File: config.mk
export PLATFORM = asap7
export DESIGN_NAME = x_uart_tx
export DESIGN_NICKNAME = d
export VERILOG_FILES = /design/src/rtl/x_uart_pkg.sv /design/src/rtl/x_uart_baud_tick.sv /design/src/rtl/x_uart_tx.sv
export SDC_FILE = /design/constraint.sdc
export NUM_CORES = 1
export LEC_CHECK = 0
export ABC_AREA = 0
export BUFFER_PORTS_ARGS = -buffer_cell BUFx4_ASAP7_75t_R
export CORE_UTILIZATION = 50
export CORNER = BC
export DETAILED_ROUTE_END_ITERATION = 12
export PLACE_DENSITY_LB_ADDON = 0.2
export SKIP_LAST_GASP = 1
export SLEW_MARGIN = 30
export SYNTH_ARGS = -nofsm -noshare
export SYNTH_HDL_FRONTEND = slang
export SYNTH_SLANG_ARGS = --single-unit
File: constraint.sdc
# times in ps, capacitances in fF
create_clock -name i_clk -period 170 [get_ports i_clk]
set_input_delay 17 -clock i_clk [delete_from_list [all_inputs] [get_ports i_clk]]
set_output_delay 17 -clock i_clk [all_outputs]
set_load 10 [all_outputs]
File: src/rtl/x_uart_pkg.sv
// ---------------------------------------------------------------------------
// x_uart_pkg
// Shared definitions for the UART blocks of this codebase.
//   - sm_uart_tx_t : transmitter frame states. PAR is always part of the
//                    encoding, even when parity is compiled out of the TX.
//   - timer_top()  : bit period in clock cycles (integer division).
//   - frame constants: data bit count, idle and start line levels.
// ---------------------------------------------------------------------------
package x_uart_pkg;

    localparam int unsigned UART_DATA_BITS   = 8;
    localparam logic        UART_IDLE_LEVEL  = 1'b1;
    localparam logic        UART_START_LEVEL = 1'b0;

    typedef enum logic [3:0] {
        IDLE,
        START,
        D0, D1, D2, D3, D4, D5, D6, D7,
        PAR,
        STOP1,
        STOP2
    } sm_uart_tx_t;

    // Cycles per bit. TX and RX both derive their bit period from this so a
    // loopback pair always agrees.
    function automatic int unsigned timer_top(input int unsigned clk_hz,
                                              input int unsigned baud);
        return clk_hz / baud;
    endfunction

endpackage

File: src/rtl/x_uart_baud_tick.sv
// ---------------------------------------------------------------------------
// x_uart_baud_tick
// Free-running bit timer. Counts 0..p_top-1 while enabled and pulses o_tick
// for one cycle at count p_top-1, wrapping to 0 on the same edge. Held at 0
// whenever i_en is low so the first bit after enabling is a full period.
// Ports:
//   i_clk  : clock
//   i_rst  : synchronous active-high reset
//   i_en   : count enable; low clears the counter
//   o_tick : one-cycle pulse on the last cycle of each bit period
// ---------------------------------------------------------------------------
module x_uart_baud_tick #(
    parameter int unsigned p_top = 104
) (
    input  logic i_clk,
    input  logic i_rst,
    input  logic i_en,
    output logic o_tick
);

    localparam int unsigned W = $clog2(p_top + 1);
    localparam logic [W-1:0] TOP_M1 = W'(p_top - 1);

    logic [W-1:0] count_q;
    logic [W-1:0] count_d;

    always_comb begin
        count_d = count_q;
        o_tick  = 1'b0;
        if (!i_en) begin
            count_d = '0;
        end else if (count_q == TOP_M1) begin
            count_d = '0;
            o_tick  = 1'b1;
        end else begin
            count_d = count_q + W'(1);
        end
    end

    always_ff @(posedge i_clk) begin
        if (i_rst) begin
            count_q <= '0;
        end else begin
            count_q <= count_d;
        end
    end

endmodule

File: src/rtl/x_uart_tx.sv
// ---------------------------------------------------------------------------
// x_uart_tx
// UART transmitter: 1 start bit, 8 data bits LSB first, optional even parity,
// p_stop_bits stop bits. Every non-IDLE state lasts p_clk_hz/p_baud cycles.
// Build option: define X_UART_TX_PARITY_EN to insert the even-parity bit
// after D7 (8E1/8E2); undefined gives 8N1/8N2 with no parity logic.
// Handshake: a byte is accepted on a rising edge where i_valid & o_ready.
//   o_ready depends on state only, never on i_valid; i_data is only looked at
//   on the accept edge, so it may change freely at any other time.
// Ports:
//   i_clk   : clock
//   i_rst   : synchronous active-high reset; aborts any frame in flight
//   i_valid : producer offers i_data
//   i_data  : byte to send, latched on accept
//   o_ready : block is IDLE and can take a byte
//   o_busy  : frame in progress
//   o_tx    : serial line, idle high, straight from a flop
// ---------------------------------------------------------------------------
module x_uart_tx
    import x_uart_pkg::*;
#(
    parameter int unsigned p_clk_hz    = 12000000,
    parameter int unsigned p_baud      = 115200,
    parameter int unsigned p_stop_bits = 1
) (
    input  logic       i_clk,
    input  logic       i_rst,
    input  logic       i_valid,
    input  logic [7:0] i_data,
    output logic       o_ready,
    output logic       o_busy,
    output logic       o_tx
);

    localparam int unsigned TOP = timer_top(p_clk_hz, p_baud);

    sm_uart_tx_t state_q;
    sm_uart_tx_t state_d;
    logic [UART_DATA_BITS-1:0] shift_q;
    logic [UART_DATA_BITS-1:0] shift_d;
    logic tx_q;
    logic tx_d;
    logic bit_tick;
    logic accept;

`ifdef X_UART_TX_PARITY_EN
    logic par_q;
    logic par_d;
`endif

    x_uart_baud_tick #(
        .p_top(TOP)
    ) u_baud_tick (
        .i_clk (i_clk),
        .i_rst (i_rst),
        .i_en  (state_q != IDLE),
        .o_tick(bit_tick)
    );

    assign o_ready = (state_q == IDLE);
    assign o_busy  = ~o_ready;
    assign o_tx    = tx_q;
    assign accept  = i_valid & o_ready;

    always_comb begin
        state_d = state_q;
        shift_d = shift_q;
`ifdef X_UART_TX_PARITY_EN
        par_d   = par_q;
`endif
        if (state_q == IDLE) begin
            if (accept) begin
                state_d = START;
                shift_d = i_data;
`ifdef X_UART_TX_PARITY_EN
                par_d   = ^i_data;
`endif
            end
        end else if (bit_tick) begin
            case (state_q)
                START: state_d = D0;
                D0, D1, D2, D3, D4, D5, D6: begin
                    // Data states are consecutive in the encoding.
                    state_d = sm_uart_tx_t'(state_q + 4'd1);
                    shift_d = shift_q >> 1;
                end
                D7: begin
                    shift_d = shift_q >> 1;
`ifdef X_UART_TX_PARITY_EN
                    state_d = PAR;
`else
                    state_d = STOP1;
`endif
                end
                PAR:     state_d = STOP1;
                STOP1:   state_d = (p_stop_bits == 2) ? STOP2 : IDLE;
                STOP2:   state_d = IDLE;
                default: state_d = IDLE;
            endcase
        end
    end

    // The line level is decoded from the next state and registered, so o_tx
    // changes on the same edge as the state and never glitches.
    always_comb begin
        tx_d = UART_IDLE_LEVEL;
        case (state_d)
            START:                          tx_d = UART_START_LEVEL;
            D0, D1, D2, D3, D4, D5, D6, D7: tx_d = shift_d[0];
`ifdef X_UART_TX_PARITY_EN
            PAR:                            tx_d = par_d;
`endif
            default:                        tx_d = UART_IDLE_LEVEL;
        endcase
    end

    always_ff @(posedge i_clk) begin
        if (i_rst) begin
            state_q <= IDLE;
            shift_q <= '0;
            tx_q    <= UART_IDLE_LEVEL;
        end else begin
            state_q <= state_d;
            shift_q <= shift_d;
            tx_q    <= tx_d;
        end
    end

`ifdef X_UART_TX_PARITY_EN
    always_ff @(posedge i_clk) begin
        if (i_rst) begin
            par_q <= 1'b0;
        end else begin
            par_q <= par_d;
        end
    end
`endif

endmodule
==> results.ini, run 1 <==
[cts]
htree_num_levels = 1
clkSinkCount = 20
clk-insertion-delay-late_ps = 35
cts_tree = done
numCtsBuffers = 3
ctsRootBufferMaster = BUFx2
path_clk_slew_ps = 25
clockBufferDepth = 2

[synth]
synth_cells = 121
ys_seq_area_share_pct = 37.4
synth.area.top_cells = DFFHQNx1 37%, AO32x1 6.7%, NAND2x1 6.2%
synth_largest_area_cell = DFFHQNx1
synth_top_area_share_pct = 37.4
synthFlopType = DFFHQNx1
synthArstFlopShare_pct = 0
ys_types = 28
yosysWarnings = 1
synth-seq-cells = 20
synthesis.nets = 132
syn_avg_cell_area_um2 = 0.129
synth_area_um2 = 15.6

[global_route]
grt_pass1_wl_um = 475
grt_pass1_vias = 1152
gr-total-overflow = 0
grt_use_total_pct = 6.09
grt_max_degree = 13

[outcome]
status = finished with violations
violations = setup timing

[route]
wl_um = 270
first_iter_violations = 73
via_per_inst = 5.64
drc_errors = 0
ant_nets = 0
wire_per_inst_um = 1.35
detail_route.first_pass.iterations = 2
vias = 1128

[timing]
fmax_ghz = 5.74
skew_ps = 3.31
min_period_ps = 174
tightestPinTransition_ps = 49.2
setup_viol = 1
whs_ps = 5.65
finalHoldViolations = 0
grt_setup_unrepaired = yes
post-route-period-util_pct = 103
slew_violations = 0
slew_headroom_pct = 84.6
fin_ws_ps = -4.31

[worst_hold_path]
whs_path_depth = 3
hold_path.class = in -> reg

[worst_setup_path]
arrival_ps = 211
r2r_start = u_baud_tick.count_q[1]
cp-start-kind = flip-flop
r2r-end = o_tx
r2r_cells = 5
cp-end-kind = flip-flop
cp-endpoint = o_tx
crit_start = u_baud_tick.count_q[1]
rrSetupSlack_ps = -4
crit_fanout = 6
cp.required_ps = 207
crit_type = reg -> reg

[placed_design]
place_hpwl_um = 208
dpl_cell_area_um2 = 19.3
io_buffer_count = 13
place_congestion = 0.477

[floorplanning]
start_util_pct = 52.5
dieArea_um2 = 57.5
dieWidth_um = 7.59
rows = 20
die_y_um = 7.59
core_um2 = 29.7
ios = 14

[pwr]
powerDensity_mw_per_mm2 = 21000
power_switching_share_pct = 31.5
max-vdd-ir-drop_uv = 10300
fin_total_pwr_w = 0.000423
internal_power_w = 0.000290
clkPwrFrac_pct = 20.4
p_switching_w = 0.000134
p_seq_share_pct = 47.7
comb_power_share_pct = 32.0
p_leak_nw = 14.2

[layout]
multiInputGateArea_um2 = 8.35
nNetsFinal = 172
final_cell_mix = 27 x BUFx3, 20 x DFFHQNx1, 13 x INVx1
syn2layout_area_growth_pct = 29.2
drive_gt1_share_pct = 45.6
regArea_um2 = 5.83
final_common_cell = BUFx3
fin_area_um2 = 20.2
fillers = 168
diodes = 0

[job]
drv_cap = 0

-- flip-flops by register name, indices dropped and copies added (netlist names) --
| name | count |
|---|---|
| state_q | 4 |
| u_baud_tick.count_q | 7 |
| o_tx | 1 |
| shift_q | 8 |
-- logic make-up (layout without fill, tap and decap cells) --
group	Yosys count	after routing	synth area share [%]
compound gates	33	33	23.8
flops	20	20	37.4
simple gates	45	45	26.4
xor+xnor	3	3	3.08
buf+inv	20	59	9.25
-- layout make-up --
| cell class | instances | share of cell area, % |
|---|---|---|
| Sequential cell | 20 | 28.9 |
| Multi-Input combinational cell | 81 | 41.4 |
| Timing Repair Buffer | 42 | 19.6 |
| Inverter | 13 | 2.82 |
| Clock buffer | 3 | 1.08 |
| Tap cell | 40 | 5.78 |
| Clock inverter | 1 | 0.362 |
-- metrics by stage --
step | setup TNS, ps | util [%] | std cells | setup slack, ps
after floorplan | -128 | - | 121 | -17.5
after global placement | -6.22 | 64.9 | 190 | -6.22
after detailed placement | -10.8 | 64.9 | 190 | -9.54
after CTS | -3.38 | 66.8 | 197 | -3.38
after global routing | -28.1 | 67.8 | 200 | -8.73
final | -4.31 | 67.8 | 200 | -4.31
-- worst max-delay path, stage by stage, from the launching register on --
cell	delay [ps]
DFFHQNx1	41
OR3x2	33
OR4x1	29
AO32x1	28
OR3x1	22
AO221x2	23
-- synth_stat cells (2+ instances only) --
cell type and n:
INVx1 13, AOI21x1 3, BUFx3 2, DFFHQNx1 20, OA21x2 9, AND2x2 6, AO21x1 4, BUFx2 2
OR4x1 2, OR2x2 3, NOR2x1 9, BUFx6f 2, OR3x1 5, NAND2x1 11, OAI21x1 4, AO32x1 9
XOR2x2 2, AND3x1 5
-- how the worst min path moves through the flow --
stage / from / end / slack (ps)
finish: i_rst / state_q[1] / 6
detailed placement: i_rst / state_q[1] / 33
global placement: i_rst / state_q[1] / 33
global route: i_rst / state_q[1] / 5
floorplan: i_rst / state_q[1] / 30
CTS: i_rst / state_q[1] / 5
-- power groups by stage --
stage	logic, W	registers, W	clock network, W
6_report	0.000135	0.000202	0.0000862
5_1_grt	0.000140	0.000203	0.0000914
4_1_cts	0.000133	0.000202	0.0000873
3_5_place_dp	0.000130	0.000209	0
3_3_place_gp	0.000129	0.000209	0
2_1_floorplan	0.000104	0.000210	0
-- timing repair --
item                                    4_1_cts  5_1_grt
endpoints found under the setup margin        3       11
resized for setup                             2        1
pin swaps                                     5        7
hold buffers                                  1        0
setup buffers                                 2        3
endpoints found under the hold margin         3        0
-- layer usage --
| layer | routed length [um] | part of all wire [%] | vias to the layer above | global-route usage [%] |
|---|---|---|---|---|
| M1 | - | - | 494 | - |
| M2 | 109 | 40 | 585 | 14.1 |
| M3 | 139 | 51 | 40 | 12.4 |
| M4 | 13 | 4.8 | 9 | 1.50 |
| M5 | 7 | 2.6 | 0 | 1.60 |
| M6 | 0 | 0 | 0 | 0 |
| M7 | 0 | 0 | - | 0 |
No activity file was read; power rests on OpenSTA's default activity.
==> run 2: changes to the inputs <==
--- a/config.mk
+++ b/config.mk
@@ -7,7 +7,8 @@
 export LEC_CHECK = 0
 export ABC_AREA = 0
 export BUFFER_PORTS_ARGS = -buffer_cell BUFx4_ASAP7_75t_R
-export CORE_UTILIZATION = 50
+export CORE_MARGIN = 2
+export CORE_UTILIZATION = 51
 export CORNER = BC
 export DETAILED_ROUTE_END_ITERATION = 12
 export PLACE_DENSITY_LB_ADDON = 0.2
==> run 2 against run 1 <==
  * Cell count is 0.50% higher
  * Flip-flop and latch count stayed put
  * The run still ends with setup timing unresolved
  * Setup slack better by 0.88 ps
  * Routed wire length is 6.3% higher
  * Critical path type unchanged
  * Clock power is 0.8% higher
==> results.ini, run 2 (synthesized netlist as in run 1, its figures left out) <==
[route]
wl_um = 287  ; was 270 um
first_iter_violations = 35  ; was 73
via_per_inst = 5.87  ; was 5.64
ant_nets = 0  ; unchanged
wire_per_inst_um = 1.43  ; was 1.35 um
detail_route.first_pass.iterations = 3  ; was 2
drc_errors = 0  ; unchanged
vias = 1180  ; was 1128

[worst_setup_path]
crit_fanout = 6  ; unchanged
critPathBufInv = 1  ; was 0
crit_type = reg -> reg  ; unchanged
critPathMaxStageDelay_ps = 42  ; was 41 ps
crit_chain = OR3x2, OR4x1, BUFx3, OAI21x1, AO22x1, AO221x2  ; was OR3x2, OR4x1, AO32x1, OR3x1, AO221x2
arrival_ps = 203  ; was 211 ps
cp_top_family = simple AND/OR/NAND/NOR gates  ; unchanged
cp-end-kind = flip-flop  ; unchanged
cp.required_ps = 200  ; was 207 ps
crit_path_top_delay_cell = DFFHQNx1  ; unchanged
cp-start-kind = flip-flop  ; unchanged

[timing]
grt_setup_unrepaired = yes  ; unchanged
whs_ps = 4.66  ; was 5.65 ps
finalHoldViolations = 0  ; unchanged
setup_viol = 6  ; was 1
skew_ps = 3.24  ; was 3.31 ps
tightestPinTransition_ps = 50.0  ; was 49.2 ps
slew_violations = 0  ; unchanged
post-route-period-util_pct = 102  ; was 103%
min_period_ps = 173  ; was 174 ps
fin_ws_ps = -3.43  ; was -4.31 ps
fmax_ghz = 5.77  ; was 5.74 GHz
slew_headroom_pct = 84.4  ; was 84.6%

[layout]
reg.largest.list = shift_q: 8 flops, u_baud_tick.count_q: 7 flops, state_q: 4 flops  ; unchanged
final_cell_mix = 29 x BUFx3, 20 x DFFHQNx1, 12 x INVx1  ; was 27 x BUFx3, 20 x DFFHQNx1, 13 x INVx1
nNetsFinal = 175  ; was 172
final_common_cell = BUFx3  ; unchanged
drive_gt1_share_pct = 47.9  ; was 45.6%
largest_reg_flops = 8  ; unchanged
syn2layout_area_growth_pct = 31.3  ; was 29.2%
largest_register = shift_q  ; unchanged
diodes = 0  ; unchanged

[global_route]
grt_use_total_pct = 3.96  ; was 6.09%
grt_pass1_vias = 1187  ; was 1152
grt_pass1_wl_um = 482  ; was 475 um
gr-total-overflow = 0  ; unchanged
grt_max_degree = 13  ; unchanged

[pwr]
fin_total_pwr_w = 0.000435  ; was 0.000423 W
p_leak_nw = 14.6  ; was 14.2 nW
max-vdd-ir-drop_uv = 9870  ; was 10300 uV
powerDensity_mw_per_mm2 = 21300  ; was 21000 mW/mm^2

[outcome]
violations = setup timing  ; unchanged
status = finished with violations  ; unchanged

[cts]
htree_num_levels = 1  ; unchanged
clockBufferDepth = 2  ; unchanged
clkSinkCount = 20  ; unchanged
clk-insertion-delay-late_ps = 36  ; was 35 ps
ctsRootBufferMaster = BUFx2  ; unchanged
numCtsBuffers = 3  ; unchanged
path_clk_slew_ps = 27  ; was 25 ps
cts_tree = done  ; unchanged

[placed_design]
place_congestion = 0.486  ; was 0.477
place_hpwl_um = 218  ; was 208 um
io_buffer_count = 13  ; unchanged

[floorplanning]
ios = 14  ; unchanged
rows = 19  ; was 20
core_um2 = 28.0  ; was 29.7 um^2
dieArea_um2 = 90.8  ; was 57.5 um^2
die_y_um = 9.53  ; was 7.59 um
start_util_pct = 55.8  ; was 52.5%
dieWidth_um = 9.53  ; was 7.59 um

[worst_hold_path]
hold_path.class = in -> reg  ; unchanged

[job]
drv_cap = 0  ; unchanged

run 2: area by class of cell:
cell class,count,area (um^2)
Sequential cell,20,5.83
Multi-Input combinational cell,81,8.41
Timing Repair Buffer,45,4.26
Fill cell,143,7.49
Inverter,13,0.583
Tap cell,38,1.11
Clock inverter,1,0.0729
Clock buffer,3,0.219
run 2: tightest hold or removal path, delay by kind of cell:
| kind | cells | cell delay, ps |
|---|---|---|
| buf+inv | 2 | 29 |
| compound gates | 1 | 6 |
run 2: path summary, 6_finish.rpt:
| kind | startpoint | to | slack, ps | depth (start not counted) |
|---|---|---|---|---|
| setup reg to reg | u_baud_tick.count_q[1] | o_tx | -3 | 6 |
| setup / recovery | u_baud_tick.count_q[1] | o_tx | -3 | 6 |
| hold reg to reg | shift_q[0] | shift_q[0] | 51 | 2 |
| hold / removal | i_rst | state_q[3] | 5 | 3 |
run 2: repair_timing:
action | CTS | global route
gates cloned | 0 | 0
setup endpoints to repair | 4 | 12
hold buffers | 1 | 0
resized for setup | 2 | 5
endpoints found under the hold margin | 3 | 0
setup buffers | 6 | 3
pin swaps | 4 | 5
run 2: metal layers:
layer / wire [um] / global-route usage [%]
M5: 17 / 1.79
M4: 18 / 1.18
M6: 0 / 0
M3: 130 / 7.78
M2: 120 / 8.52
M7: 0 / 0
run 2: where the power goes:
| part | switching, W | leakage, nW | total [W] | internal [W] |
|---|---|---|---|---|
| Combinational | 0.0000710 | 11.2 | 0.000147 | 0.0000761 |
| Clock | 0.0000594 | 0.179 | 0.0000869 | 0.0000275 |
| Sequential | 0.00000709 | 3.25 | 0.000201 | 0.000194 |
| Total | 0.000138 | 14.6 | 0.000435 | 0.000298 |
run 2: stage by stage:
step / area, um^2 / cells / utilization (%) / setup slack, ps / setup TNS (ps)
after floorplan: 15.6 / 121 / - / -17.5 / -128
after global placement: 19.2 / 187 / 68.5 / -8.76 / -9.45
after detailed placement: 19.2 / 187 / 68.5 / -11.1 / -16.0
after CTS: 20.1 / 198 / 71.8 / -3.30 / -4.65
after global routing: 20.5 / 201 / 73.2 / -7.28 / -21.9
final: 20.5 / 201 / 73.2 / -3.43 / -6.65
==> run 3: changes to the inputs <==
--- a/config.mk
+++ b/config.mk
@@ -11,7 +11,7 @@
 export CORE_UTILIZATION = 51
 export CORNER = BC
 export DETAILED_ROUTE_END_ITERATION = 12
-export PLACE_DENSITY_LB_ADDON = 0.2
+export PLACE_DENSITY = 0.72
 export SKIP_LAST_GASP = 1
 export SLEW_MARGIN = 30
 export SYNTH_ARGS = -nofsm -noshare
==> run 3 against run 2 <==
  * The run still ends with setup timing unresolved
  * Critical path depth down 1
  * Total power shrank 1.5%
  * Cell count fell by 2.0%
  * Combinational power is 4% lower
  * Global-route usage fell by 0.054 points
  * Sequential power about the same
  * Sequential share of layout area rose by 0.49 points
  * Clock skew decreased by 0.44 ps
  * Critical path type unchanged
  * Via count shrank 0.76%
  * Flip-flop and latch count is the same
==> results.ini, run 3 (synthesized netlist as in run 1, its figures left out) <==
[outcome]
status = finished with violations  ; unchanged
violations = setup timing  ; unchanged

[floorplanning]
core_um2 = 28.0  ; unchanged
rows = 19  ; unchanged
dieArea_um2 = 90.8  ; unchanged
die_y_um = 9.53  ; unchanged
start_util_pct = 55.8  ; unchanged
dieWidth_um = 9.53  ; unchanged
ios = 14  ; unchanged

[worst_setup_path]
arrival_ps = 213  ; was 203 ps
critPathMaxStageDelay_ps = 42  ; about the same
crit_chain = OR3x2, OR4x1, AO32x1, OR3x1, AO221x2  ; was OR3x2, OR4x1, BUFx3, OAI21x1, AO22x1, AO221x2
crit_fanout = 6  ; unchanged
crit_type = reg -> reg  ; unchanged
critPathBufInv = 0  ; was 1
cp-end-kind = flip-flop  ; unchanged
cp-start-kind = flip-flop  ; unchanged
crit_path_top_delay_cell = DFFHQNx1  ; unchanged
cp.required_ps = 205  ; was 200 ps
cp_top_family = simple AND/OR/NAND/NOR gates  ; unchanged

[route]
first_iter_violations = 10  ; was 35
wl_um = 279  ; was 287 um
wire_per_inst_um = 1.42  ; was 1.43 um
detail_route.first_pass.iterations = 4  ; was 3
ant_nets = 0  ; unchanged
drc_errors = 0  ; unchanged
via_per_inst = 5.94  ; was 5.87
vias = 1171  ; was 1180

[global_route]
grt_pass1_vias = 1111  ; was 1187
grt_pass1_wl_um = 478  ; was 482 um
gr-total-overflow = 0  ; unchanged
grt_max_degree = 13  ; unchanged
grt_use_total_pct = 3.91  ; was 3.96%

[placed_design]
place_hpwl_um = 215  ; was 218 um
place_congestion = 0.490  ; was 0.486
io_buffer_count = 13  ; unchanged

[cts]
path_clk_slew_ps = 27  ; about the same
numCtsBuffers = 3  ; unchanged
clk-insertion-delay-late_ps = 35  ; was 36 ps
cts_tree = done  ; unchanged
clkSinkCount = 20  ; unchanged
clockBufferDepth = 2  ; unchanged
htree_num_levels = 1  ; unchanged
ctsRootBufferMaster = BUFx2  ; unchanged

[layout]
final_cell_mix = 25 x BUFx3, 20 x DFFHQNx1, 13 x INVx1  ; was 29 x BUFx3, 20 x DFFHQNx1, 12 x INVx1
fin_util_pct = 72.0  ; was 73.2%
nNetsFinal = 171  ; was 175
reg.largest.list = shift_q: 8 flops, u_baud_tick.count_q: 7 flops, state_q: 4 flops  ; unchanged
largest_register = shift_q  ; unchanged
drive_gt1_share_pct = 45.9  ; was 47.9%
syn2layout_area_growth_pct = 29.1  ; was 31.3%
final_common_cell = BUFx3  ; unchanged
largest_reg_flops = 8  ; unchanged
diodes = 0  ; unchanged

[worst_hold_path]
hold_path.class = in -> reg  ; unchanged

[timing]
fmax_ghz = 5.64  ; was 5.77 GHz
finalHoldViolations = 0  ; unchanged
fin_ws_ps = -7.45  ; was -3.43 ps
grt_setup_unrepaired = yes  ; unchanged
tightestPinTransition_ps = 49.5  ; was 50.0 ps
fin_setup_tns_ps = -11.4  ; was -6.65 ps
post-route-period-util_pct = 104  ; was 102%
skew_ps = 2.81  ; was 3.24 ps
min_period_ps = 177  ; was 173 ps
setup_viol = 6  ; unchanged
slew_violations = 0  ; unchanged
slew_headroom_pct = 84.5  ; was 84.4%

[pwr]
p_leak_nw = 14.2  ; was 14.6 nW
max-vdd-ir-drop_uv = 10900  ; was 9870 uV
powerDensity_mw_per_mm2 = 21300  ; about the same

[job]
drv_cap = 0  ; unchanged

-- run 3: changes by cell type in the layout (fill, tap and decap cells not counted), sizes merged --
cell  delta
BUF      -4
-- run 3: worst paths after layout --
path,start,end,slack [ps],cells past startpoint
setup reg to reg,u_baud_tick.count_q[2],o_tx,-7,5
hold reg to reg,shift_q[0],shift_q[0],52,2
hold / removal,i_rst,state_q[2],5,3
setup / recovery,u_baud_tick.count_q[2],o_tx,-7,5
-- run 3: per-stage QoR --
stage,instances,worst slack (ps),hold WS (ps),area (um^2),total power [W]
3_3_place_gp,182,-14.2,33.1,18.7,0.000337
2_1_floorplan,121,-17.5,30.1,15.6,0.000314
6_report,197,-7.45,4.92,20.1,0.000429
5_1_grt,197,-10.4,4.96,20.1,0.000441
4_1_cts,194,-7.71,4.15,19.7,0.000428
3_5_place_dp,182,-16.5,33.1,18.7,0.000338
-- run 3: area by class of cell --
class                   count  area [um^2]
multi-input cells          81         8.41
fillers                   172         7.84
flip-flops and latches     20         5.83
repair buffers             41         3.92
well taps                  38         1.11
inverters                  13        0.569
clock buffers               3        0.219
clock inverters             1       0.0729
-- run 3: what timing repair did --
item,4_1_cts,5_1_grt
setup endpoints to repair,10,11
hold buffers,1,0
hold endpoints to repair,3,0
pin swaps,5,6
resized for setup,1,5
setup buffers,7,3
-- run 3: tightest hold or removal path, stage by stage --
cell	delay [ps]
BUFx2	10
BUFx4	20
AOI21x1	6
-- run 3: report_power, final --
part           internal, W  switching, W  leakage (nW)
clock            0.0000275     0.0000594         0.179
sequential        0.000194    0.00000678          3.25
combinational    0.0000716     0.0000694          10.8
-- run 3: metal layers --
layer  vias to the layer above  global-route usage [%]  routed length, um
M4                          13                    1.63                 26
M5                           0                    1.01                 11
M2                         606                    9.04                105
M7                           -                       0                  0
M1                         492                       -                  -
M6                           0                       0                  0
M3                          60                    7.33                135
